--- src/rtl/load_extend_unit_pkg.sv ---
// Shared load definitions: load-type codes, FSM states and
// helpers used by the load path, store-mask logic and control.
package load_extend_unit_pkg;

  typedef enum logic [2:0] {
    LT_LW  = 3'b000,
    LT_LH  = 3'b001,
    LT_LHU = 3'b010,
    LT_LB  = 3'b011,
    LT_LBU = 3'b100
  } load_type_e;

  typedef enum logic [1:0] {
    S_IDLE   = 2'b00,
    S_REQ    = 2'b01,
    S_FINISH = 2'b10
  } state_e;

  // Unknown codes behave as a full-word load.
  function automatic load_type_e norm_type(input logic [2:0] t);
    case (t)
      3'b001:  return LT_LH;
      3'b010:  return LT_LHU;
      3'b011:  return LT_LB;
      3'b100:  return LT_LBU;
      default: return LT_LW;
    endcase
  endfunction

  // Bytes never misalign; halves need even, words need 4-byte.
  function automatic logic is_misaligned(
    input load_type_e t,
    input logic [1:0] off
  );
    case (t)
      LT_LH, LT_LHU: return off[0];
      LT_LB, LT_LBU: return 1'b0;
      default:       return |off;
    endcase
  endfunction

endpackage

--- src/rtl/load_lane_extract.sv ---
// Big-endian lane select and sign/zero extension of a load word.
// Ports: word_i, offset_i, type_i in; value_o 32-bit result out.
module load_lane_extract
  import load_extend_unit_pkg::*;
(
  input  logic [31:0] word_i,
  input  logic [1:0]  offset_i,
  input  load_type_e  type_i,
  output logic [31:0] value_o
);

  logic [7:0]  byte_sel;
  logic [15:0] half_sel;

  always_comb begin
    byte_sel = word_i[31:24];
    case (offset_i)
      2'd0: byte_sel = word_i[31:24];
      2'd1: byte_sel = word_i[23:16];
      2'd2: byte_sel = word_i[15:8];
      2'd3: byte_sel = word_i[7:0];
      default: byte_sel = word_i[31:24];
    endcase
    half_sel = offset_i[1] ? word_i[15:0] : word_i[31:16];
  end

  always_comb begin
    value_o = word_i;
    case (type_i)
      LT_LB:   value_o = {{24{byte_sel[7]}}, byte_sel};
      LT_LBU:  value_o = {24'h0, byte_sel};
      LT_LH:   value_o = {{16{half_sel[15]}}, half_sel};
      LT_LHU:  value_o = {16'h0, half_sel};
      default: value_o = word_i;
    endcase
  end

endmodule

--- src/rtl/load_extend_unit.sv ---
// Load unit: captures a load, issues one memory read with timeout,
// extends the returned lane. Ports: CLK/RST, START/LOAD_TYPE/ADDR
// request, MEM_* memory side, O/DONE/BUSY/MISALIGNED/TIMED_OUT.
module load_extend_unit
  import load_extend_unit_pkg::*;
#(
  parameter int TIMEOUT = 15
) (
  input  logic        CLK,
  input  logic        RST,
  input  logic        START,
  input  logic [2:0]  LOAD_TYPE,
  input  logic [31:0] ADDR,
  input  logic [31:0] MEM_RDATA,
  input  logic        MEM_READY,
  output logic        MEM_REQ,
  output logic [31:0] MEM_ADDR,
  output logic [31:0] O,
  output logic        DONE,
  output logic        BUSY,
  output logic        MISALIGNED,
  output logic        TIMED_OUT
);

  localparam int CW_RAW = $clog2(TIMEOUT + 1);
  localparam int CW = (CW_RAW > 4) ? CW_RAW : 4;
  localparam logic [CW-1:0] CNT_MAX = CW'(TIMEOUT);

  state_e      state_q;
  load_type_e  type_q;
  logic [31:0] addr_q;
  logic [CW-1:0] cnt_q;
  logic [CW-1:0] cnt_d;
  logic [31:0] o_q;
  logic        req_q;
  logic        done_q;
  logic        busy_q;
  logic        mis_q;
  logic        to_q;
  logic [31:0] lane_val;
  load_type_e  type_in;

  assign type_in = norm_type(LOAD_TYPE);
  assign cnt_d   = cnt_q + 1'b1;

  load_lane_extract u_extract (
    .word_i   (MEM_RDATA),
    .offset_i (addr_q[1:0]),
    .type_i   (type_q),
    .value_o  (lane_val)
  );

  always_ff @(posedge CLK or posedge RST) begin
    if (RST) begin
      state_q <= S_IDLE;
      type_q  <= LT_LW;
      addr_q  <= '0;
      cnt_q   <= '0;
      o_q     <= '0;
      req_q   <= 1'b0;
      done_q  <= 1'b0;
      busy_q  <= 1'b0;
      mis_q   <= 1'b0;
      to_q    <= 1'b0;
    end else begin
      done_q <= 1'b0;
      mis_q  <= 1'b0;
      to_q   <= 1'b0;
      case (state_q)
        S_IDLE: begin
          if (START) begin
            type_q <= type_in;
            addr_q <= ADDR;
            cnt_q  <= '0;
            busy_q <= 1'b1;
            if (is_misaligned(type_in, ADDR[1:0])) begin
              state_q <= S_FINISH;
              done_q  <= 1'b1;
              mis_q   <= 1'b1;
            end else begin
              state_q <= S_REQ;
              req_q   <= 1'b1;
            end
          end
        end
        S_REQ: begin
          // Data on the final counted cycle still wins.
          if (MEM_READY) begin
            state_q <= S_FINISH;
            req_q   <= 1'b0;
            done_q  <= 1'b1;
            o_q     <= lane_val;
          end else begin
            cnt_q <= cnt_d;
            if (cnt_d == CNT_MAX) begin
              state_q <= S_FINISH;
              req_q   <= 1'b0;
              done_q  <= 1'b1;
              to_q    <= 1'b1;
              o_q     <= '0;
            end
          end
        end
        S_FINISH: begin
          state_q <= S_IDLE;
          busy_q  <= 1'b0;
        end
        default: begin
          state_q <= S_IDLE;
          req_q   <= 1'b0;
          busy_q  <= 1'b0;
        end
      endcase
    end
  end

  assign MEM_REQ    = req_q;
  assign MEM_ADDR   = {addr_q[31:2], 2'b00};
  assign O          = o_q;
  assign DONE       = done_q;
  assign BUSY       = busy_q;
  assign MISALIGNED = mis_q;
  assign TIMED_OUT  = to_q;

endmodule
--- config.mk ---
export PLATFORM = ihp-sg13g2
export DESIGN_NAME = load_extend_unit
export DESIGN_NICKNAME = d
export VERILOG_FILES = /design/src/rtl/load_extend_unit_pkg.sv /design/src/rtl/load_lane_extract.sv /design/src/rtl/load_extend_unit.sv
export SDC_FILE = /design/constraint.sdc
export NUM_CORES = 1
export LEC_CHECK = 0
export BUFFER_PORTS_ARGS = -buffer_cell sg13g2_buf_2
export CORE_MARGIN = 35
export CORE_UTILIZATION = 50
export DETAILED_ROUTE_END_ITERATION = 8
export GPL_TIMING_DRIVEN = 0
export PLACE_DENSITY = 0.83
export SKIP_CTS_REPAIR_TIMING = 1
export SLEW_MARGIN = 5
export SYNTH_ARGS = -nofsm -noshare
export SYNTH_HDL_FRONTEND = slang
export SYNTH_HIERARCHICAL = 1
export SYNTH_SLANG_ARGS = --single-unit
--- constraint.sdc ---
create_clock -name CLK -period 4.75 [get_ports CLK]
set_input_delay 0.95 -clock CLK [delete_from_list [all_inputs] [get_ports CLK]]
set_output_delay 0.95 -clock CLK [all_outputs]
set_load 0.01 [all_outputs]
* After elaboration in Yosys (flattened, before gate mapping)
Index checks and enable logic that the tools add are counted.
** Storage, ports and cells
- Register bits :: 78
- Input port bits :: 71
** Operators by class
- Add/sub/neg operators :: 1
- Equality and inequality tests :: 22
- Multiplexer cells :: 32
- Bitwise gates (word level) :: 2
- Reductions and logical operators :: 13
** Operators with widths (number)
- one-hot mux 32 bit (4 select lines) :: 1
- 2-to-1 mux 32 bit :: 2
- one-hot mux 8 bit (4 select lines) :: 1
- equality test 3 x 2 -> 1 bit, second input constant :: 6
- 2-to-1 mux 16 bit :: 1
- 2-to-1 mux 1 bit :: 14
- one-hot mux 3 bit (4 select lines) :: 1
- equality test 3 x 1 -> 1 bit, second input constant :: 3
- equality test 3 bit, second input constant :: 3
- 2-to-1 mux 2 bit :: 4
- 2-to-1 mux 4 bit :: 2
- one-hot mux 4 bit (2 select lines) :: 1
- AND reduction 2 bit :: 4
- equality test 2 bit, second input constant :: 3
- != test 2 bit, second input constant :: 3
- one-hot mux 1 bit (2 select lines) :: 3
- OR reduction 2 bit :: 3
- adder 4 x 1 -> 4 bit, second input constant :: 1
- equality test 2 x 1 -> 1 bit, second input constant :: 2
- equality test 4 bit, second input constant :: 1
- logical NOT 2 bit :: 2
- one-hot mux 2 bit (2 select lines) :: 1
- AND reduction 4 bit :: 1
- nonzero test 2 bit :: 2
- 4 further kinds :: 5

* Logic depth before layout (Yosys ltp)
Gate-level depths: netlist of run 1.
- Word-level depth :: 10
- Gate-level depth with buffers :: 9

* Modules after synthesis
The synthesis of run 1 kept the hierarchy.
** By module, submodules not included
- load_extend_unit :: instances 1, cells each 309, area each 6061.9 µm², seq. area each 3821.1 µm²
- load_lane_extract :: instances 1, cells each 159, area each 1371.4 µm², seq. area each 0.0 µm²

* Worst setup path before layout of run 1
OpenSTA, ideal clock, no wires.
- Kind :: input -> register
- From :: input MEM_RDATA[23]
- To :: register o_q[16] (netlist: O[16])
- Setup time :: 0.122 ns
- Arrival :: 1.671 ns
- Required time :: 4.628 ns
- Path slack :: 2.958 ns
- Cell stages on the path :: 8
- Path buffers :: 2
- Cell sequence :: mux2_1 and3_1 o21ai_1 buf_1 buf_1 o21ai_1 nand2_1 o21ai_1
** Between the ends
- Word-level cells in the longest chain between the ends :: 3
** Ends and longest elaborated chain
- from (decl) :: line load_extend_unit.sv:14 : input logic [31:0] MEM_RDATA,
- one-hot mux 8 bit (4 select lines) :: line load_lane_extract.sv:17 : case (offset_i)
- one-hot mux 32 bit (4 select lines) :: line load_lane_extract.sv:29 : case (type_i)
- via lane_val[16] :: line load_extend_unit.sv:40 : logic [31:0] lane_val;
- 2-to-1 mux 32 bit :: line load_extend_unit.sv:88 : if (MEM_READY) begin
- to (signal assigned) :: line load_extend_unit.sv:92 : o_q <= lane_val;
- to (decl) :: line load_extend_unit.sv:34 : logic [31:0] o_q;
The timed path passes the listed nets, and every way through them passes these cells.
A chain may end at the register's enable or synchronous reset.

* Worst setup path after layout of run 1
- From :: input MEM_RDATA[31]
- To :: register o_q[28] (netlist: O[28])
** Between the ends
- Word-level cells in the longest chain between the ends :: 3
** Ends and longest elaborated chain (line)
- one-hot mux 8 bit (4 select lines) / 2-to-1 mux 16 bit (equally long branches) :: load_lane_extract.sv:17, load_lane_extract.sv:24
- one-hot mux 32 bit (4 select lines) * :: load_lane_extract.sv:29
- via lane_val[28] :: load_extend_unit.sv:40
- 2-to-1 mux 32 bit * :: load_extend_unit.sv:88
The timed path passes the listed nets; every way through them passes the cells marked *.

==> results of run 1 <==
-- sequential cells by signal (all words and copies together), names as in the netlist, 2 cells and up --
register	cells
O	32
addr_q	32
cnt_q	4
type_q	3
state_q	2
-- layout by cell type, fill, tap and decap left out --
cell type,count
sg13g2_nand3_1,7
sg13g2_a21oi_1,21
sg13g2_nor4_1,7
sg13g2_inv_1,27
sg13g2_a221oi_1,2
sg13g2_or2_1,3
sg13g2_xor2_1,1
sg13g2_nor3_1,5
sg13g2_buf_8,19
sg13g2_mux2_1,35
sg13g2_a22oi_1,9
sg13g2_buf_4,2
sg13g2_nor2_2,2
sg13g2_or3_1,1
sg13g2_nand3b_1,2
sg13g2_buf_2,146
sg13g2_buf_1,82
sg13g2_o21ai_1,69
sg13g2_and2_1,1
sg13g2_nor2_1,19
sg13g2_a21o_1,6
sg13g2_inv_4,1
sg13g2_xnor2_1,2
sg13g2_and3_1,2
sg13g2_nand4_1,1
sg13g2_tielo,2
sg13g2_dfrbpq_1,78
sg13g2_nor2b_1,5
sg13g2_nand2_1,101
sg13g2_nand2b_1,2
-- synth_stat cells, drive strengths merged --
cell type	number
a221oi	2
nand3	7
xnor2	2
nand4	1
xor2	1
dfrbpq	78
a22oi	9
nor3	5
or2	3
a21oi	21
nor2	21
nand2	101
buf	60
nand3b	2
o21ai	69
tielo	1
or3	1
and3	2
nand2b	2
mux2	35
nor4	7
and2	1
a21o	6
nor2b	5
inv	26
-- per-layer routing --
metal	up-vias	share of wire, %
Metal5	-	0
Metal4	0	3.6
Metal3	128	44
Metal2	1823	52
Metal1	1979	-
-- final cells by class --
class                   instances  area, um^2
fillers                       727        4890
multi-input cells             303        2950
flip-flops and latches         78        3820
plain buffers                  60         508
clock inverters                 2        10.9
tie cells                       2        14.5
clock buffers                  17         392
inverters                      26         147
repair buffers                172        1500
-- power breakdown --
group | internal [mW] | switching (mW)
Combinational | 0.364 | 0.426
Sequential | 1.23 | 0.0871
Clock | 0.255 | 0.171
Total | 1.85 | 0.683
-- cells by family (layout without fill, tap and decap cells) --
kind of cell              after synthesis  count (layout)
and+or+nand+nor                       158             158
AOI/OAI and AO/OA                     107             107
buffers and inverters                  86             277
DFF                                    78              78
muxes                                  35              35
xor gates and xnor gates                3               3
other                                   1               2
-- stage by stage --
step           hold slack, ns  area, um^2  worst slack (ns)  std cells  utilization [%]
6_report                0.295        9340              2.90        660             65.6
5_1_grt                 0.304        9340              2.86        660             65.6
4_1_cts                 0.295        9340              2.93        660             65.6
3_5_place_dp            0.281        8940              2.58        641             62.8
3_3_place_gp            0.281        8680              1.76        606             61.0
2_1_floorplan           0.280        7440              2.24        469                -
-- how the worst max path moves through the flow --
stage                     slack, ns  cells after the start          to
after CTS                      2.93                     11       O[28]
after floorplan                2.24                      1        BUSY
after global placement         1.76                      2  MISALIGNED
after detailed placement       2.58                     11       O[16]
after global routing           2.86                     11       O[16]
final                          2.90                     11       O[28]
-- critical path, stage by stage --
cell	delay, ns
sg13g2_buf_2	0.07
sg13g2_mux2_1	0.13
sg13g2_inv_1	0.06
sg13g2_a21oi_1	0.04
sg13g2_o21ai_1	0.10
sg13g2_buf_1	0.20
sg13g2_buf_1	0.14
sg13g2_buf_1	0.18
sg13g2_o21ai_1	0.08
sg13g2_nand2_1	0.05
sg13g2_o21ai_1	0.06
==> out/metrics.sh, run 1 <==
RUN_STATUS='complete, but fails checks'
VIOLATIONS_IN_THE_FINAL_REPORTS='max-fanout violations'
START_KIND='primary input'
SETUP_TNS_FINAL_NS=0
VIAS_PER_STD_CELL=5.95
MAXCAPVIOLATIONS=0
CTS_BUFFERS=17
WORST_EP_ARRIVAL_TIME_NS=2.06
YOSYSUNIQUECELLTYPES=30
PORTION_OF_THE_CLOCK_CYCLE_CONSUMED_BY_THE_WORST_PATH_IN_THE_FINAL_LAYOUT_PCT=39.0
ROUTED-WL-METAL4_UM=728
INSERTEDDIODECOUNT=0
R2R_SLACK_NS=3.11
WORSTSETUPPATHTYPE='in -> reg'
TIMING.HOLD.WORST.CLASS='reg -> reg'
DRT_DRC_VIOLATIONS_LEFT=0
VDD_DROP_MAX_mV=4.17
GRT_USE_TOTAL_PCT=7.13
TRITONCTS='done'
CHIPHEIGHT_UM=192
PWR_DENSITY_CELL_nW_PER_UM2=271
REG2REG_DEPTH=10
WORST_SETUP_STARTPOINT='MEM_RDATA[31]'
HOLD_PATH_STARTPOINT='BUSY'
REGISTER_AREA_SHARE_AFTER_SYNTHESIS_PCT=51.4
HPWLAFTERDP_UM=16900
SYNTH_AREA_UM2=7430
TIMING.HOLD.WORST_PATH_DEPTH=2
CRITICAL_PATH.ENDPOINT_TYPE='flop'
FIN_WORST_SKEW_NS=0.00748
YS_WARN_COUNT=4
ROUTED-WL-METAL3_UM=8920
NUM_VIAS=3930
DRTANTENNAVIOLNETS=0
TOP_LEVEL_PORTS=140
POWER.STATIC_LEAKAGE_nW=367
NETLIST_TOP_CELLS_AREA='sg13g2_dfrbpq_1, sg13g2_nand2_1, sg13g2_mux2_1'
WORST_SLEW_PIN_SLEW_NS=0.425
DESIGN.DIE.AREA_UM2=36800
SYNTH.LARGEST_AREA_CELL='sg13g2_dfrbpq_1'
PERIOD_NEEDED_NS=1.85
GRT.METAL3_USAGE_PCT=11.5
HTREEDEPTH=4
FP.COREAREA_UM2=14200
GLOBAL_ROUTE_WIRE_LENGTH_BEFORE_REPAIR_UM=28800
GRT_PASS1_VIAS=3880
SYNTH_TOP_AREA_SHARE_PCT=51.4
ROUTED_WIRELENGTH_UM=20200
CTS_SINKS=78
CLOCK_LATENCY_OF_THE_LATER_CLOCKED_REGISTER_IN_THE_WORST_SKEW_PAIR_NS=0.33
WORSTREG2REGSTART='type_q[0]'
AVGROUTEDWIREPERCELL_UM=30.6
CTS_BUFFER_DEPTH=2
MAX_SLEW_MARGIN_PCT=83.0
POST-LAYOUT-TOTAL-POWER_mW=2.53
WHS_ENDPOINT='BUSY'
TOTAL_GLOBAL_ROUTING_OVERFLOW=0
SYNTHSIMPLEGATEAREAFRAC_PCT=16.8
CTS_ROOT_BUFFER='sg13g2_buf_4'
SYN_AREA_PER_CELL_UM2=15.9
FANOUT_VIOLATIONS=1
SYNTH-COMPOUND-AREA-SHARE_PCT=13.7
SYNTH.FF_LATCH_COUNT=78
GRTUSAGEMETAL4_PCT=0.0119
FLOORPLAN.TAPCELLS=0
FINAL_LAYOUT_SIZE_SUFFIX_GT1_SHARE_PCT=25.8
LARGEST_NET_DEGREE_AT_THE_START_OF_GLOBAL_ROUTING=17
SYNTHESIS.INSTANCES=468
FINALSETUPVIOLCOUNT=0
MAX_CLOCK_FREQ_MHz=539
GP_CONGESTION=0.590
FLOORPLAN.INITIALDENSITY_PCT=52.2
GRT_ANTENNA_BEFORE_REPAIR=0
MAXSLEWVIOLCOUNT=0
GRT_SETUP_UNREPAIRED='no'
SYNTH_XOR_AREA_SHARE_PCT=0.586
WORST-ENDPOINT-REQUIRED_NS=4.95
CORE.ROWCOUNT=31
PATH_MAX_FANOUT=8
WORST_R2R_ENDPOINT='O[2]'
CLK_PIN_SLEW_NS=0.03
DRT_PASS1_ITERATIONS=4
SYN_TO_FINAL_GROWTH_PCT=25.7
PLACE.PORT_BUFFERS=137
FINAL-HOLD-VIOLATION-COUNT=0
SYNTHMUXAREASHARE_PCT=8.54
BUSIEST_LAYER='Metal2'
DRT_ITER0_MARKERS=203
WL_METAL2_UM=10500
DIE_W_UM=192
MAIN_COMBINATIONAL_CELL_FAMILY_BY_AREA_AFTER_SYNTHESIS='simple AND/OR/NAND/NOR gates'
GLOBAL_ROUTE.USAGE.METAL2_PCT=17.7
NNETSFINAL=731
Note: power is estimated with default switching activity, not from simulation.
==> run 2: changes to the inputs <==
- clock period: 4.75 -> 1.89 ns (I/O delays scaled with it)
==> run 2 against run 1 <==
The run still ends with max-fanout violations unresolved. Core utilization grew 0.064 points. Global-route usage decreased by 0.069 points. Final area is essentially flat. Clock power rose to 2.5 times the previous value. Count of clock-buffer cells in the layout unchanged. Register-to-register slack got worse by 2.8 ns. Critical endpoint is now O[5]. Largest power group unchanged.
==> out/metrics.sh, run 2 (synthesis results as in run 1) <==
RUN_STATUS='complete, but fails checks'
VIOLATIONS_IN_THE_FINAL_REPORTS='max-fanout violations'
PLACE.PORT_BUFFERS=137
LARGEST_NET_DEGREE_AT_THE_START_OF_GLOBAL_ROUTING=17
GLOBAL_ROUTE.USAGE.METAL2_PCT=18.0
FIN_WORST_SKEW_NS=0.00913
GRT_ANTENNA_BEFORE_REPAIR=0
CRITICAL-PATH-MAX-STAGE-DELAY_NS=0.34
SWITCHING_POWER_mW=1.72
FIN_HOLD_WS_NS=0.233
PLACEMENT.CELL_AREA_UM2=8950
WORST_EP_ARRIVAL_TIME_NS=1.82
WORST-ENDPOINT-REQUIRED_NS=2.10
START_KIND='flop'
REG2REG_DEPTH=10
MAX_SLEW_MARGIN_PCT=82.9
CRITICAL_PATH.N_BUFFERS_INVERTERS=3
POWER.SWITCHING_FRACTION_PCT=27.0
FLOORPLAN.INITIALDENSITY_PCT=52.2
WORSTREG2REGSTART='type_q[0]'
ROUTED-WL-METAL3_UM=8730
NNETSFINAL=732
CTS_SINKS=78
ROUTED-WL-METAL4_UM=640
TOTAL_GLOBAL_ROUTING_OVERFLOW=0
CTS_BUFFERS=17
FINAL-HOLD-VIOLATION-COUNT=0
INSERTEDDIODECOUNT=0
PLACE_WORST_SETUP_SLACK_NS=0.285
PORTION_OF_THE_CLOCK_CYCLE_CONSUMED_BY_THE_WORST_PATH_IN_THE_FINAL_LAYOUT_PCT=85.3
CHIPHEIGHT_UM=192
TOP_LEVEL_PORTS=140
CTS_ROOT_BUFFER='sg13g2_buf_4'
FINAL_LAYOUT_SIZE_SUFFIX_GT1_SHARE_PCT=25.9
DRT_ITER0_MARKERS=221
SETUP_TNS_FINAL_NS=0
N_FILL_CELL=719
AREA.SEQUENTIAL_UM2=3820
GRT_USE_TOTAL_PCT=7.06
PATH_COMMON_CELL='sg13g2_nand2_1'
MOSTFREQUENTLAYOUTCELL='sg13g2_buf_2'
POSTLAYOUTSETUPSLACKWORST_NS=0.278
WHS_ENDPOINT='addr_q[23]'
WORST_SLEW_PIN_SLEW_NS=0.428
DESIGN.DIE.AREA_UM2=36800
CORE.ROWCOUNT=31
VIAS_PER_STD_CELL=5.86
MULTI_INPUT_COMBINATIONAL_CELL_AREA_UM2=2950
TIMING.HOLD.WORST.CLASS='in -> reg'
MAX_CLOCK_FREQ_MHz=620
DRTANTENNAVIOLNETS=0
CRITICAL_PATH.ENDPOINT_TYPE='flop'
PATH_MAX_FANOUT=8
TRITONCTS='done'
DRT_DRC_VIOLATIONS_LEFT=0
GLOBAL_ROUTE_WIRE_LENGTH_BEFORE_REPAIR_UM=28400
FANOUT_VIOLATIONS=1
PERIOD_NEEDED_NS=1.61
CLOCKPOWERSHARE_PCT=16.8
FP.COREAREA_UM2=14200
GRT_SETUP_UNREPAIRED='no'
FLOORPLAN.TAPCELLS=0
HOLD_PATH_STARTPOINT='ADDR[23]'
DRT_PASS1_ITERATIONS=4
ROUTED_WIRELENGTH_UM=20100
MAXCAPVIOLATIONS=0
GRT_PASS1_VIAS=3833
CLK_PIN_SLEW_NS=0.03
WORSTSETUPPATHTYPE='reg -> reg'
GRT.METAL3_USAGE_PCT=10.9
HTREEDEPTH=4
HPWLAFTERDP_UM=16900
DIE_W_UM=192
BUSIEST_LAYER='Metal2'
VDD_DROP_MAX_mV=12.0
NUM_VIAS=3872
GRTUSAGEMETAL4_PCT=0.0952
PROPORTION_OF_POWER_DRAWN_BY_COMBINATIONAL_GATES_PCT=31.3
CTS_BUFFER_DEPTH=2
POWER.STATIC_LEAKAGE_nW=365
FINAL_CELL_MIX='sg13g2_buf_2, sg13g2_nand2_1, sg13g2_buf_1, sg13g2_dfrbpq_1, sg13g2_o21ai_1'
CLOCK_LATENCY_OF_THE_LATER_CLOCKED_REGISTER_IN_THE_WORST_SKEW_PAIR_NS=0.33
CP_SLOWEST_CELL='sg13g2_xnor2_1'
MAXSLEWVIOLCOUNT=0
R2R_SLACK_NS=0.28
WORST_R2R_ENDPOINT='O[5]'
POWER_REPORT.INTERNAL_TOTAL_mW=4.65
CRITICAL-PATH-TOP-DELAY-FAMILY='buffers and inverters'
SYN_TO_FINAL_GROWTH_PCT=25.8
FINALSETUPVIOLCOUNT=0
WL_METAL2_UM=10700
PWR_DENSITY_CELL_nW_PER_UM2=681
AVGROUTEDWIREPERCELL_UM=30.3
TIMING.HOLD.WORST_PATH_DEPTH=2
GP_CONGESTION=0.596
TIMING.CRITICAL_PATH.CELLS='buf_4, buf_1, nor2_2, xnor2_1, a221oi_1, buf_2, a22oi_1, nand2_1, nand2_1, o21ai_1'
FINISH.INSTANCE_AREA_UM2=9350
SEQ_POWER_SHARE_PCT=51.9
## run 2: worst max path at each step
stage                        startpoint    endpoint  slack, ns  cells after the start
after detailed placement  MEM_RDATA[31]       O[16]       0.28                     11
final                         type_q[0]        O[5]       0.28                     10
after CTS                     type_q[0]        O[0]       0.32                     10
after global placement              RST  MISALIGNED       0.32                      2
after floorplan                     RST        BUSY       0.63                      1
after global routing          type_q[0]        O[0]       0.15                     10
## run 2: power groups by stage
stage / sequential, mW / clock (mW) / combinational [mW]
finish: 3.30 / 1.07 / 1.99
global route: 3.36 / 1.16 / 2.18
CTS: 3.31 / 1.09 / 2.00
detailed placement: 3.33 / 0 / 2.00
global placement: 3.30 / 0 / 1.87
floorplan: 3.34 / 0 / 1.06
## run 2: worst reg2reg max path, delay by kind of cell, from the launching register on
kind,cells,stage delay [ns]
buf+inv,3,0.36
flops,1,0.18
xor+xnor,1,0.34
simple gates,3,0.27
compound gates,3,0.35
## run 2: layout make-up
| class | count | area share [%] |
|---|---|---|
| timing repair buffer | 173 | 16.1 |
| inverter | 26 | 1.59 |
| multi-input combinational | 303 | 31.6 |
| buffer | 60 | 5.43 |
| tie | 2 | 0.155 |
| clock inverter | 2 | 0.116 |
| sequential | 78 | 40.9 |
| clock buffer | 17 | 4.19 |
## run 2: stage by stage
stage	utilization, %	std cells	power, mW
detailed placement	62.9	642	5.32
CTS	65.7	661	6.40
floorplan	-	469	4.40
finish	65.7	661	6.37
global placement	61.0	606	5.18
global route	65.7	661	6.69
## run 2: metal layers
metal / vias up / share of wire, %
Metal1: 1976 / -
Metal2: 1754 / 53
Metal3: 142 / 44
Metal4: 0 / 3.2
Metal5: - / 0
